File: config.mk
export PLATFORM = ihp-sg13g2
export DESIGN_NAME = led_round_tracker
export DESIGN_NICKNAME = d
export VERILOG_FILES = /design/src/rtl/led_round_tracker.sv
export SDC_FILE = /design/constraint.sdc
export NUM_CORES = 1
export LEC_CHECK = 0
export BUFFER_PORTS_ARGS = -buffer_cell sg13g2_buf_2
export CORE_MARGIN = 22
export CORE_UTILIZATION = 55
export CTS_CLUSTER_DIAMETER = 50
export DETAILED_ROUTE_END_ITERATION = 8
export GPL_ROUTABILITY_DRIVEN = 0
export HOLD_SLACK_MARGIN = 0.15
export PLACE_DENSITY = 0.76
export SETUP_SLACK_MARGIN = 0.4
export SLEW_MARGIN = 20
export SYNTH_ARGS = -nofsm -noshare
export SYNTH_HDL_FRONTEND = slang
export SYNTH_SLANG_ARGS = --single-unit
File: constraint.sdc
create_clock -name Clk -period 2.8 [get_ports Clk]
set_clock_uncertainty 0.2 [all_clocks]
set_input_delay 0.14 -clock Clk [delete_from_list [all_inputs] [get_ports Clk]]
set_output_delay 0.14 -clock Clk [all_outputs]
set_load 0.05 [all_outputs]
File: src/rtl/led_round_tracker.sv
`default_nettype none
// +----------------------------------------------------------------------+
// | Module      : led_round_tracker                                      |
// | Description : Round-progress timer. Fills a thermometer LED bar at a |
// |               difficulty-dependent rate, pulses a timeout when the   |
// |               bar is full and counts rounds passed (saturating).     |
// | Revision    : 1.0  initial release                                   |
// +----------------------------------------------------------------------+
module led_round_tracker #(
  parameter int TICK_DIV  = 5000000,  // Clk cycles per base tick
  parameter int NUM_LEDS  = 10,       // bar length / steps per round
  parameter int PERIOD_D0 = 10,       // ticks per step, difficulty 0
  parameter int PERIOD_D1 = 8,        // ticks per step, difficulty 1
  parameter int PERIOD_D2 = 6,        // ticks per step, difficulty 2
  parameter int PERIOD_D3 = 4         // ticks per step, difficulty 3
) (
  input  logic                Clk,
  input  logic                Reset,
  input  logic                NewGamePulse,
  input  logic                EnableGameElements,
  input  logic [1:0]          Difficulty,
  input  logic                CrashDetected,
  output logic                LEDTrackerTimeOut,
  output logic [NUM_LEDS-1:0] LEDs,
  output logic                RoundActive,
  output logic                StepPulse,
  output logic [3:0]          RoundsPassed
);

  // Counter widths: the prescaler must hold TICK_DIV-1, the step counter
  // must hold NUM_LEDS (it reaches NUM_LEDS on the final step).
  localparam int c_pre_w  = (TICK_DIV > 1) ? $clog2(TICK_DIV) : 1;
  localparam int c_step_w = $clog2(NUM_LEDS + 1);

  localparam logic [c_pre_w-1:0]  c_pre_last  = c_pre_w'(TICK_DIV - 1);
  localparam logic [c_step_w-1:0] c_step_last = c_step_w'(NUM_LEDS - 1);
  localparam logic [3:0]          c_rounds_max = 4'd15;

  typedef enum logic [1:0] {
    ST_IDLE = 2'd0,
    ST_RUN  = 2'd1,
    ST_DONE = 2'd2
  } state_t;

  state_t                state_q,      state_d;
  logic [c_pre_w-1:0]    prescale_q,   prescale_d;
  logic [3:0]            tick_cnt_q,   tick_cnt_d;
  logic [c_step_w-1:0]   step_cnt_q,   step_cnt_d;
  logic [3:0]            period_q,     period_d;
  logic [NUM_LEDS-1:0]   leds_q,       leds_d;
  logic                  timeout_q,    timeout_d;
  logic                  active_q,     active_d;
  logic                  step_seen_q,  step_seen_d;
  logic                  step_pulse_q, step_pulse_d;
  logic [3:0]            rounds_q,     rounds_d;

  logic                  w_tick;
  logic                  w_step;

  // Ticks per LED step for a given difficulty; latched at round start.
  function automatic logic [3:0] period_for(input logic [1:0] diff);
    logic [3:0] p;
    case (diff)
      2'd0:    p = 4'(PERIOD_D0);
      2'd1:    p = 4'(PERIOD_D1);
      2'd2:    p = 4'(PERIOD_D2);
      default: p = 4'(PERIOD_D3);
    endcase
    return p;
  endfunction

  // Base tick and LED step strobes, only meaningful while running.
  assign w_tick = (state_q == ST_RUN) && (prescale_q == c_pre_last);
  assign w_step = w_tick && (tick_cnt_q == (period_q - 4'd1));

  // Next-state and next-output logic; NewGamePulse overrides everything.
  always_comb begin
    state_d      = state_q;
    prescale_d   = prescale_q;
    tick_cnt_d   = tick_cnt_q;
    step_cnt_d   = step_cnt_q;
    period_d     = period_q;
    leds_d       = leds_q;
    rounds_d     = rounds_q;
    timeout_d    = 1'b0;
    step_seen_d  = 1'b0;
    // StepPulse trails the LED advance by one cycle.
    step_pulse_d = step_seen_q;

    if (NewGamePulse) begin
      state_d      = ST_IDLE;
      prescale_d   = '0;
      tick_cnt_d   = '0;
      step_cnt_d   = '0;
      leds_d       = '0;
      rounds_d     = '0;
      step_pulse_d = 1'b0;
    end else begin
      case (state_q)
        ST_IDLE: begin
          leds_d     = '0;
          prescale_d = '0;
          tick_cnt_d = '0;
          step_cnt_d = '0;
          if (EnableGameElements) begin
            state_d  = ST_RUN;
            period_d = period_for(Difficulty);
          end
        end

        ST_RUN: begin
          if (CrashDetected) begin
            // Crash wins over a coincident step: LEDs keep their value.
            state_d = ST_DONE;
          end else if (!EnableGameElements) begin
            state_d    = ST_IDLE;
            leds_d     = '0;
            prescale_d = '0;
            tick_cnt_d = '0;
            step_cnt_d = '0;
          end else begin
            prescale_d = w_tick ? '0 : (prescale_q + 1'b1);
            if (w_step) begin
              tick_cnt_d  = '0;
              step_cnt_d  = step_cnt_q + 1'b1;
              leds_d      = {leds_q[NUM_LEDS-2:0], 1'b1};
              step_seen_d = 1'b1;
              if (step_cnt_q == c_step_last) begin
                timeout_d = 1'b1;
                rounds_d  = (rounds_q == c_rounds_max) ? rounds_q
                                                       : (rounds_q + 4'd1);
                state_d   = ST_DONE;
              end
            end else if (w_tick) begin
              tick_cnt_d = tick_cnt_q + 4'd1;
            end
          end
        end

        ST_DONE: begin
          if (!EnableGameElements) begin
            state_d    = ST_IDLE;
            leds_d     = '0;
            prescale_d = '0;
            tick_cnt_d = '0;
            step_cnt_d = '0;
          end
        end

        default: begin
          state_d = ST_IDLE;
          leds_d  = '0;
        end
      endcase
    end

    active_d = (state_d == ST_RUN);
  end

  // State and output registers with synchronous active-low reset.
  always_ff @(posedge Clk) begin
    if (!Reset) begin
      state_q      <= ST_IDLE;
      prescale_q   <= '0;
      tick_cnt_q   <= '0;
      step_cnt_q   <= '0;
      period_q     <= 4'(PERIOD_D0);
      leds_q       <= '0;
      timeout_q    <= 1'b0;
      active_q     <= 1'b0;
      step_seen_q  <= 1'b0;
      step_pulse_q <= 1'b0;
      rounds_q     <= '0;
    end else begin
      state_q      <= state_d;
      prescale_q   <= prescale_d;
      tick_cnt_q   <= tick_cnt_d;
      step_cnt_q   <= step_cnt_d;
      period_q     <= period_d;
      leds_q       <= leds_d;
      timeout_q    <= timeout_d;
      active_q     <= active_d;
      step_seen_q  <= step_seen_d;
      step_pulse_q <= step_pulse_d;
      rounds_q     <= rounds_d;
    end
  end

  assign LEDTrackerTimeOut = timeout_q;
  assign LEDs              = leds_q;
  assign RoundActive       = active_q;
  assign StepPulse         = step_pulse_q;
  assign RoundsPassed      = rounds_q;

endmodule
`default_nettype wire

# Yosys cells after proc, flatten, opt, wreduce, memory -nomap -nowiden
# Cells that the tools add are included.
[totals] register_bits=55 in_bits=7 output_inout_bits=17 elab_cells=81
[op_classes] n_addsub=5 n_eq_ne=13 mux=31 n_bitwise=7 n_reduce_logical=14
[op_table] operator="$mux W23" count=4
[op_table] operator="$pmux W23 S3" count=1
[op_table] operator="$mux W10" count=4
[op_table] operator="$pmux W4 S3" count=3
[op_table] operator="$mux W4" count=8
[op_table] operator="$add A23 B1 Y23 const B" count=1
[op_table] operator="$eq A23 B23 Y1 const B" count=1
[op_table] operator="$pmux W10 S2" count=1
[op_table] operator="$mux W2" count=7
[op_table] operator="$add A4 B1 Y4 const B" count=3
[op_table] operator="$reduce_and A3 Y1" count=3
[op_table] operator="$eq A4 B4 Y1 const B" count=2
[op_table] operator="$reduce_and A4 Y1" count=2
[op_table] operator="$not A1 Y1" count=7
[op_table] operator="$eq A2 B1 Y1 const B" count=3
[op_table] operator="$pmux W2 S3" count=1
[op_table] operator="$reduce_and A6 Y1" count=1
[op_table] operator="$reduce_or A6 Y1" count=1
[op_table] operator="$reduce_or A5 Y1" count=1
[op_table] operator="$eq A2 B2 Y1 const B" count=2
[op_table] operator="$eq A4 B4 Y1" count=1
[op_table] operator="$logic_not A2 Y1" count=2
[op_table] operator="$ne A2 B2 Y1 const B" count=2
[op_table] operator="$ne A4 B4 Y1 const B" count=1
[op_table] operator="6 further kinds" count=8

# Depth between registers and ports, before layout
# Gate-level depths: netlist (run 1).
[depth] depth_word=9 mapped_depth=8

# Worst setup path after synthesis (run 1)
# OpenSTA, ideal clock, no wires.
[synth_timing] path_kind="register to register" startpoint="reg state_q[0]" endpoint="reg rounds_q[1], in the netlist RoundsPassed[1]" t_arrival_ps=1306 required_time_ps=2478 setup_slack_ps=1172 stages_incl_launch_ff=7 path_buffers=1 period_less_slack_ps=1628 cell_sequence="dfrbpq_1 > nor2b_1 > and3_1 > buf_1 > nand3_1 > nor4_2 > mux2_1"
[synth_via] elab_chain_len=4
[synth_rtl] item="start: declaration" line="45" source="state_t state_q, state_d;"
[synth_rtl] item="start signal: assignment" line="175" source="state_q <= state_d;"
[synth_rtl] item="$eq A2 B1 Y1 *" line="73, 99"
[synth_rtl] item="$logic_and A1 B1 Y1" line="73" source="assign w_tick = (state_q == ST_RUN) && (prescale_q == c_pre_last);"
[synth_rtl] item="$logic_and A1 B1 Y1" line="74" source="assign w_step = w_tick && (tick_cnt_q == (period_q - 4'd1));"
[synth_rtl] item="$reduce_and A6 Y1 (no line) *"
[synth_rtl] item="end signal: assignment" line="185" source="rounds_q <= rounds_d;"
[synth_rtl] item="end: declaration" line="55" source="logic [3:0] rounds_q, rounds_d;"
# Every way passes the cells marked *; elsewhere a longest branch is shown, timed or not.
# A chain may end at the register's enable or synchronous reset.

# Worst setup path in the final report (run 1)
[layout_timing] startpoint="reg prescale_q[8]" endpoint="reg leds_q[2], in the netlist LEDs[2]"
[layout_via] elab_chain_len=5
[layout_rtl] item="start: declaration" line="46" source="logic [c_pre_w-1:0] prescale_q, prescale_d;"
[layout_rtl] item="start signal: assignment" line="176" source="prescale_q <= prescale_d;"
[layout_rtl] item="$eq A23 B23 Y1" line="73"
[layout_rtl] item="$logic_and A1 B1 Y1" line="73"
[layout_rtl] item="$logic_and A1 B1 Y1" line="74"
[layout_rtl] item="$ne A3 B3 Y1 (no line)"
[layout_rtl] item="$reduce_and A3 Y1 (no line)"
[layout_rtl] item="end signal: assignment" line="180" source="leds_q <= leds_d;"
[layout_rtl] item="end: declaration" line="50" source="logic [NUM_LEDS-1:0] leds_q, leds_d;"
# No other way between the ends.

==> impl_metrics.tcl, run 1 <==
set metrics [dict create \
    dp_cells 391 \
    hp-class "reg -> reg" \
    taps 0 \
    drive_gt1_share_pct 8.49 \
    cts_sinks 53 \
    cts_root_buf "buf_4" \
    drv_slew 0 \
    rr_startpoint "prescale_q[8]$_SDFFE_PP0P_" \
    synth_warnings 1 \
    swShare_pct 14.8 \
    critPathArrivalTime_ns 2.07 \
    critPathSlowestCell "dlygate4sd3_1" \
    nets 442 \
    metal3_length_um 3970 \
    power_frac_clock_pct 21.1 \
    cp-end-kind "flop" \
    grt_pass1_wl_um 15600 \
    worstSetupStartpointType "flop" \
    stdcell_count 436 \
    ant_nets 0 \
    pwr_density_cell_nw_per_um2 212 \
    die_y_um 141 \
    routed_wl_um 9810 \
    drtIter0Drc 176 \
    wl_per_cell_um 22.5 \
    crit_type "reg -> reg" \
    yosysUniqueCellTypes 31 \
    first_pass_iters 4 \
    grt_setup_unrepaired "no" \
    min_period_ns 2.15 \
    cts_tree "built" \
    path_max_fanout 7 \
    path_cells "nand4_1, or4_1, nor2_1, and3_1, buf_1, nand4_1, a21oi_1, dlygate4sd3_1" \
    fmax_ghz 0.465 \
    antenna_found_initial 0 \
    whs_ns 0.142 \
    ys_seq_elements 53 \
    area_growth_pct 23.6 \
    num_rows 25 \
    drv_fanout 0 \
    diodes 0 \
    overflow 0 \
    cts-buffers-inserted 9 \
    power.share.combinational_pct 3.9 \
    finalCritPeriodShare_pct 76.8 \
    pin_count 24 \
    p_leak_uw 0.203 \
    startpoint "prescale_q[8]$_SDFFE_PP0P_" \
    vdd_drop_max_mv 5.68 \
    cp_num_buf_inv 2 \
    power_frac_seq_pct 75.0 \
    fin_setup_tns_ns 0 \
    fp.coreArea_um2 9160 \
    worstHoldStart "LEDs[7]$_SDFFE_PP0P_" \
    setup_viol 0 \
    dieWidth_um 141 \
    regArea_um2 2600 \
    io_buffers 23 \
    most-common-layout-cells "53 x dfrbpq_1, 53 x tiehi, 36 x nor2_1" \
    cp_common_cell "nand4_1" \
    metal4_length_um 504 \
    multi_input_area_um2 2400 \
    vias_per_cell 5.90 \
    die_area_um2 20000 \
    nFillCells 431 \
    cts_max_level 3 \
    syn-cell-area_um2 5200 \
    maxSlewHeadroom_pct 82.3 \
    intPower_uw 1160 \
    vias 2574 \
    syn_area_per_cell_um2 16.2 \
    yosysSeqAreaShare_pct 49.9 \
    p_sw_uw 202 \
    syn_inst 321 \
    tightest_slew_ns 0.445 \
    grt_pass1_vias 2521 \
    maxCapViolCount 0 \
    finalHoldViolCount 0 \
    cpPeakStageDelay_ns 0.38 \
    worstPathRequired_ns 2.72 \
    drt-metal2-wl_um 5320 \
    grt_max_degree 9 \
    start_util_pct 56.8 \
    crit_family "simple AND/OR/NAND/NOR gates" \
    clockBufferDepth 2 \
    hpwlAfterDp_um 6650 \
    clk_pin_slew_worst_paths_ns 0.05 \
    clk_latency_ns 0.24 \
    status "finished, final reports clean" \
    grtUsageTotal_pct 6.90 \
    drc 0 \
]
per-layer routing:
layer,part of all wire [%],GRT usage [%],up-vias
Metal1,-,-,1336
Metal2,54,18.7,1150
Metal3,41,9.98,86
Metal4,5.1,0,2
Metal5,0.051,0,-
path summary, 6_finish.rpt:
kind                                             end  slack [ns]  depth (start not counted)
worst max-delay path            LEDs[2]$_SDFFE_PP0P_        0.65                          8
worst min register to register  LEDs[8]$_SDFFE_PP0P_        0.14                          2
worst min-delay path            LEDs[8]$_SDFFE_PP0P_        0.14                          2
worst max register to register  LEDs[2]$_SDFFE_PP0P_        0.65                          8
kinds of logic after synthesis:
logic type | synth area share, %
other | 0.139
AND/OR/NAND/NOR | 29.5
XOR/XNOR | 5.86
flip-flops | 49.9
multiplexers | 2.09
AO/OA/AOI/OAI | 8.68
buffers and inverters | 3.84
state kept, by name, summed over array words and instances (netlist names):
name	cells
prescale_q	23
step_cnt_q	4
LEDTrackerTimeOut	1
StepPulse	1
state_q	2
tick_cnt_q	4
step_seen_q	1
period_q	3
LEDs	10
RoundsPassed	4
timing repair:
| item | 4_1_cts | 5_1_grt |
|---|---|---|
| hold endpoints to repair | 27 | 0 |
| setup buffers | 0 | 0 |
| resized for setup | 0 | 0 |
| hold buffers | 33 | 0 |
| setup endpoints to repair | 0 | 0 |
worst min-delay path, cell delays in order (launching register included):
cell and delay (ns):
dfrbpq_1 0.19, nand4_1 0.05, a21oi_1 0.07
power groups by stage:
stage	logic (µW)	registers, µW	clock network [µW]
floorplan	27.7	1040	0
global placement	40.0	1040	0
CTS	50.2	1020	291
detailed placement	40.1	1040	0
finish	53.7	1020	287
global route	59.1	1020	320
Yosys cell counts:
| library cell | count | area [µm²] |
|---|---|---|
| dfrbpq_1 | 53 | 2600 |
| nor2_1 | 36 | 261 |
| nand2_1 | 26 | 189 |
| a21oi_1 | 25 | 227 |
| nand3_1 | 23 | 209 |
| nand4_1 | 22 | 240 |
| buf_1 | 16 | 116 |
| xor2_1 | 14 | 203 |
| and2_1 | 13 | 118 |
| o21ai_1 | 13 | 118 |
| inv_1 | 11 | 59.9 |
| nor3_1 | 10 | 90.7 |
| and3_1 | 7 | 88.9 |
| xnor2_1 | 7 | 102 |
| mux2_1 | 6 | 109 |
| a21o_1 | 5 | 63.5 |
| nand3b_1 | 4 | 50.8 |
| nor2b_1 | 4 | 36.3 |
| nor4_1 | 4 | 43.5 |
| a221oi_1 | 3 | 43.5 |
| and4_1 | 3 | 43.5 |
| nand2b_1 | 3 | 27.2 |
| or2_1 | 3 | 27.2 |
| nor4_2 | 2 | 43.5 |
| or4_1 | 2 | 29.0 |
| buf_2 | 1 | 9.07 |
| buf_4 | 1 | 14.5 |
| nor2_2 | 1 | 10.9 |
| or2_2 | 1 | 10.9 |
| or4_2 | 1 | 16.3 |
| tiehi | 1 | 7.26 |
metrics by stage:
step                      instance area [µm²]  util, %  setup WS [ns]  total power (µW)
after floorplan                          5580        -           1.17              1060
after global placement                   5740     62.7           1.11              1080
after detailed placement                 5740     62.7           1.06              1080
after CTS                                6430     70.2          0.700              1360
after global routing                     6430     70.2          0.562              1400
final                                    6430     70.2          0.650              1360
layout make-up:
class                   instances  share of cell area, %
inverters                      11                  0.931
repair buffers                 69                   13.1
tie cells                      53                   5.98
clock buffers                   9                   2.03
clock inverters                 3                  0.254
flip-flops and latches         53                   40.4
multi-input cells             238                   37.3
No activity file was read; power rests on OpenSTA's default activity.
==> run 2, diff against run 1 <==
- CORE_UTILIZATION: 55 -> 54
- PLACE_DENSITY: 0.76 -> 0.78
- clock period: 2.8 -> 1.8 ns (I/O delays scaled with it)
==> run 2 against run 1 <==
  * Power is 57% higher
  * Final cell count is 8.9% higher
  * Non-clock buffer count is 36 higher
  * Fmax is 32% higher
  * Clock-buffer cell count is 3 higher
  * Global-route usage hardly changed
  * Sequential cell count stayed put
  * Setup slack worse by 0.48 ns
  * Wire length is 3.7% higher
  * Via count is 5.9% higher
  * Largest power group unchanged
  * Highest routed layer is now Metal4
==> impl_metrics.tcl, run 2 (synthesized netlist as in run 1, its figures left out) <==
set metrics [dict create \
    antenna_found_initial 0 \
    power.share.combinational_pct 3.8 \
    drv_slew 0 \
    fin_ws_ns 0.169 \
    setup_viol 0 \
    maxSlewHeadroom_pct 88.6 \
    pin_count 24 \
    maxCapViolCount 0 \
    start_util_pct 56.2 \
    drive_gt1_share_pct 18.5 \
    pwr_density_cell_nw_per_um2 311 \
    wl_per_cell_um 21.4 \
    hp-class "reg -> reg" \
    num_rows 25 \
    io_buffers 23 \
    worstSetupStartpointType "flop" \
    vias 2727 \
    hpwlAfterDp_um 6610 \
    fin_setup_tns_ns 0 \
    clockBufferDepth 2 \
    fp.coreArea_um2 9250 \
    cp_num_buf_inv 2 \
    regArea_um2 2610 \
    tightest_slew_ns 0.287 \
    dieWidth_um 142 \
    ant_nets 0 \
    intPower_uw 1820 \
    cts_max_level 3 \
    stdcell_count 475 \
    p_sw_uw 319 \
    vias_per_cell 5.74 \
    dp_cells 399 \
    grt_pass1_vias 2626 \
    nFillCells 412 \
    most-common-layout-cells "53 x tiehi, 44 x dfrbpq_1, 43 x buf_1" \
    overflow 0 \
    grt_setup_unrepaired "yes" \
    final_common_cell "tiehi" \
    taps 0 \
    critPathArrivalTime_ns 1.53 \
    cts_root_buf "buf_4" \
    nets 478 \
    p_leak_uw 0.187 \
    largest_register_ffs 23 \
    status "finished, final reports clean" \
    crit_family "simple AND/OR/NAND/NOR gates" \
    die_y_um 142 \
    cp-end-kind "flop" \
    drtIter0Drc 239 \
    largest-register "prescale_q" \
    area_growth_pct 32.3 \
    path_cells "nand2_2, or4_1, buf_1, nor2_2, and3_2, buf_8, nand4_1, a21oi_1" \
    min_period_ns 1.63 \
    routed_wl_um 10200 \
    power_frac_clock_pct 22.0 \
    clk_pin_slew_worst_paths_ns 0.05 \
    diodes 0 \
    cts-buffers-inserted 9 \
    critPathSlowestCell "or4_1" \
    cpPeakStageDelay_ns 0.31 \
    swShare_pct 14.9 \
    multi_input_area_um2 2520 \
    cts_tree "built" \
    power_frac_seq_pct 74.3 \
    vdd_drop_max_mv 4.27 \
    drv_fanout 0 \
    fmax_ghz 0.613 \
    first_pass_iters 4 \
    die_area_um2 20200 \
    worstPathRequired_ns 1.70 \
    dp_slack_ns 0.0457 \
    drc 0 \
    grt_pass1_wl_um 15700 \
    finalCritPeriodShare_pct 90.6 \
    finalHoldViolCount 0 \
    grtUsageTotal_pct 6.86 \
    crit_type "reg -> reg" \
    grt_max_degree 9 \
    cts_sinks 53 \
    path_max_fanout 8 \
    p_total_uw 2140 \
    clk_latency_ns 0.24 \
]
-- run 2: cell types whose count changed in the layout (fill, tap and decap cells not counted), sizes merged --
cell / delta
buf: +47
dlygate4sd3: -8
-- run 2: final cells by class --
type                    count  area share, %
flip-flops and latches     53           38.0
multi-input cells         238           36.6
repair buffers            105           16.5
tie cells                  53           5.59
clock buffers              12           2.21
inverters                  11          0.870
clock inverters             3          0.237
-- run 2: tightest hold or removal path: cells and delay by family, from the launching register on --
| kind | cells | cell delay (ns) |
|---|---|---|
| AND/OR/NAND/NOR | 1 | 0.05 |
| flip-flops | 1 | 0.21 |
| AO/OA/AOI/OAI | 1 | 0.06 |
-- run 2: metal layers --
| metal | wire length [µm] | track usage (%) |
|---|---|---|
| Metal4 | 488 | 0.0471 |
| Metal5 | 0 | 0 |
| Metal2 | 5440 | 17.8 |
| Metal3 | 4240 | 10.5 |
-- run 2: worst paths after layout --
path / start / cells past startpoint / slack [ns] / endpoint
worst min register to register: RoundsPassed[2]$_SDFFE_PP0P_ / 2 / 0.16 / RoundsPassed[3]$_SDFFE_PP0P_
worst max-delay path: prescale_q[0]$_SDFFE_PP0P_ / 8 / 0.17 / LEDs[2]$_SDFFE_PP0P_
worst min-delay path: RoundsPassed[2]$_SDFFE_PP0P_ / 2 / 0.16 / RoundsPassed[3]$_SDFFE_PP0P_
worst max register to register: prescale_q[0]$_SDFFE_PP0P_ / 8 / 0.17 / LEDs[2]$_SDFFE_PP0P_
-- run 2: power groups by stage --
stage	Sequential, µW	Combinational (µW)	Clock, µW
3_5_place_dp	1610	64.7	0
5_1_grt	1590	89.3	524
3_3_place_gp	1610	64.6	0
2_1_floorplan	1610	43.3	0
6_report	1590	80.9	470
4_1_cts	1590	74.2	485
-- run 2: per-stage QoR --
step | area (µm²) | hold slack [ns] | util, %
final | 6880 | 0.156 | 74.4
after global routing | 6880 | 0.173 | 74.4
after CTS | 6700 | 0.156 | 72.4
after global placement | 5810 | 0.0477 | 62.8
after floorplan | 5600 | -0.0512 | -
after detailed placement | 5820 | 0.0486 | 62.9
-- run 2: timing repair --
item,CTS,global route
setup buffers,23,13
pin swaps,41,26
resized for setup,32,17
setup endpoints to repair,48,50
hold endpoints to repair,47,0
hold buffers,25,0
==> run 3, diff against run 2 <==
- GPL_TIMING_DRIVEN: not set -> 0
==> run 3 against run 2 <==
  * Critical path depth grew 1
  * Cell area grew 7.1%
  * Core utilization grew 5.3 points
  * Critical endpoint is now LEDs[1]$_SDFFE_PP0P_
  * Clock power grew 1%
  * Sequential cell count is the same
  * Final cell count grew 5.3%
  * Register-to-register slack lost 0.07 ns
  * First-iteration DRC count grew 8.8%
  * Fmax shrank 3.9%
  * Setup slack lost 0.067 ns
  * Largest cell class unchanged
==> impl_metrics.tcl, run 3 (synthesized netlist as in run 1, its figures left out) <==
set metrics [dict create \
    status "finished, final reports clean" \
    io_buffers 23 \
    fp.coreArea_um2 9250 \
    critPathSlowestCell "or4_1" \
    power_frac_seq_pct 73.5 \
    area_growth_pct 41.7 \
    pin_count 24 \
    cts_sinks 53 \
    tightest_slew_ns 0.280 \
    regToRegSetupSlack_ns 0.10 \
    intPower_uw 1830 \
    start_util_pct 56.2 \
    cts_max_level 3 \
    grt_pass1_wl_um 17100 \
    cts_tree "built" \
    finalCritPeriodShare_pct 94.3 \
    p_leak_uw 0.179 \
    pwr_density_cell_nw_per_um2 293 \
    clk_pin_slew_worst_paths_ns 0.06 \
    dieWidth_um 142 \
    worstHoldEndpoint "prescale_q[5]$_SDFFE_PP0P_" \
    crit_type "reg -> reg" \
    first_pass_iters 5 \
    cts_root_buf "buf_4" \
    drc 0 \
    drive_gt1_share_pct 22.6 \
    grt_max_degree 9 \
    fin_util_pct 79.7 \
    worstSetupStartpointType "flop" \
    overflow 0 \
    drv_fanout 0 \
    worstHoldStart "prescale_q[5]$_SDFFE_PP0P_" \
    fmax_ghz 0.589 \
    largest_register_ffs 23 \
    rr_startpoint "prescale_q[2]$_SDFFE_PP0P_" \
    power_frac_clock_pct 22.0 \
    hold_depth 2 \
    fin_setup_tns_ns 0 \
    critPathArrivalTime_ns 1.60 \
    taps 0 \
    hp-class "reg -> reg" \
    die_area_um2 20200 \
    r2r_cells 9 \
    min_period_ns 1.70 \
    die_y_um 142 \
    cpPeakStageDelay_ns 0.26 \
    vias_per_cell 6.10 \
    nets 503 \
    drv_slew 0 \
    maxCapViolCount 0 \
    swShare_pct 15.3 \
    ant_nets 0 \
    power.share.combinational_pct 4.5 \
    vdd_drop_max_mv 3.81 \
    timing.rr.end "LEDs[1]$_SDFFE_PP0P_" \
    clockBufferDepth 2 \
    hpwlAfterDp_um 6940 \
    grt_pass1_vias 2766 \
    most-common-layout-cells "53 x tiehi, 53 x buf_1, 37 x dfrbpq_1" \
    maxSlewHeadroom_pct 88.8 \
    antenna_found_initial 0 \
    whs_ns 0.141 \
    nFillCells 325 \
    num_rows 25 \
    drtIter0Drc 260 \
    diodes 0 \
    p_sw_uw 332 \
    cts-buffers-inserted 9 \
    grt_setup_unrepaired "yes" \
    worstPathRequired_ns 1.70 \
    cp-end-kind "flop" \
    vias 3048 \
    routed_wl_um 12300 \
    clk_latency_ns 0.25 \
    wl_per_cell_um 24.6 \
    path_cells "nand4_1, or4_1, buf_8, nor2_2, and3_1, buf_8, buf_16, nand4_1, a21oi_1" \
    largest-register "prescale_q" \
    grtUsageTotal_pct 7.57 \
    finalHoldViolCount 0 \
    path_max_fanout 6 \
    setup_viol 0 \
]
-- run 3: cell types whose count changed in the layout (fill, tap and decap cells not counted), moves of 3 or more --
cell	change
nand2_2	+4
buf_1	+10
a21oi_2	+3
dfrbpq_2	+7
buf_16	+4
nand2_1	-4
buf_8	+6
a21oi_1	-3
dfrbpq_1	-7
buf_2	+3
-- run 3: metal layers --
layer	wire length [µm]	GRT usage (%)	vias up
Metal4	965	0	2
Metal3	4700	10.8	180
Metal1	-	-	1464
Metal5	25	0	-
Metal2	6580	20.7	1402
-- run 3: power groups by stage --
stage                     Clock [µW]  Combinational [µW]  Sequential, µW
after global routing             532                 104            1590
after detailed placement           0                67.5            1610
final                            476                96.5            1590
after CTS                        480                81.1            1590
after floorplan                    0                43.3            1610
after global placement             0                63.0            1610
-- run 3: repair_timing --
item | in CTS | in global routing
endpoints found under the setup margin | 49 | 51
gates cloned | 0 | 0
hold buffers | 25 | 0
gates resized for setup | 39 | 45
hold endpoints to repair | 37 | 0
pin swaps | 41 | 44
setup buffers | 32 | 19
-- run 3: cell type report --
cell class | instances | area, µm² | area share, %
plain buffers | 18 | 236 | 3.20
clock buffers | 12 | 152 | 2.07
clock inverters | 3 | 16.3 | 0.221
inverters | 11 | 59.9 | 0.812
multi-input cells | 238 | 2550 | 34.5
flip-flops and latches | 53 | 2630 | 35.6
tie cells | 53 | 385 | 5.22
repair buffers | 112 | 1350 | 18.3
-- run 3: how the worst max path moves through the flow --
stage,start,to,cells after the start
after floorplan,prescale_q[2]$_SDFFE_PP0P_,RoundsPassed[1]$_SDFFE_PP0P_,7
after global placement,prescale_q[2]$_SDFFE_PP0P_,RoundsPassed[1]$_SDFFE_PP0P_,7
after detailed placement,prescale_q[2]$_SDFFE_PP0P_,RoundsPassed[1]$_SDFFE_PP0P_,7
after CTS,prescale_q[20]$_SDFFE_PP0P_,RoundsPassed[1]$_SDFFE_PP0P_,8
after global routing,prescale_q[1]$_SDFFE_PP0P_,LEDs[1]$_SDFFE_PP0P_,9
final,prescale_q[2]$_SDFFE_PP0P_,LEDs[1]$_SDFFE_PP0P_,9
-- run 3: per-stage QoR --
step / worst slack (ns) / std cells / power (µW) / area (µm²)
CTS: 0.156 / 481 / 2150 / 6900
finish: 0.102 / 500 / 2160 / 7370
global route: 0.0659 / 500 / 2220 / 7370
global placement: 0.0734 / 396 / 1680 / 5810
floorplan: 0.245 / 373 / 1660 / 5600
detailed placement: 0.0607 / 409 / 1680 / 5910
-- run 3: worst max-delay path: cells and delay by family, from the launching register on --
family,cells,cell delay [ns]
DFF,1,0.20
and+or+nand+nor,5,0.76
buffers and inverters,3,0.27
AOI/OAI and AO/OA,1,0.13
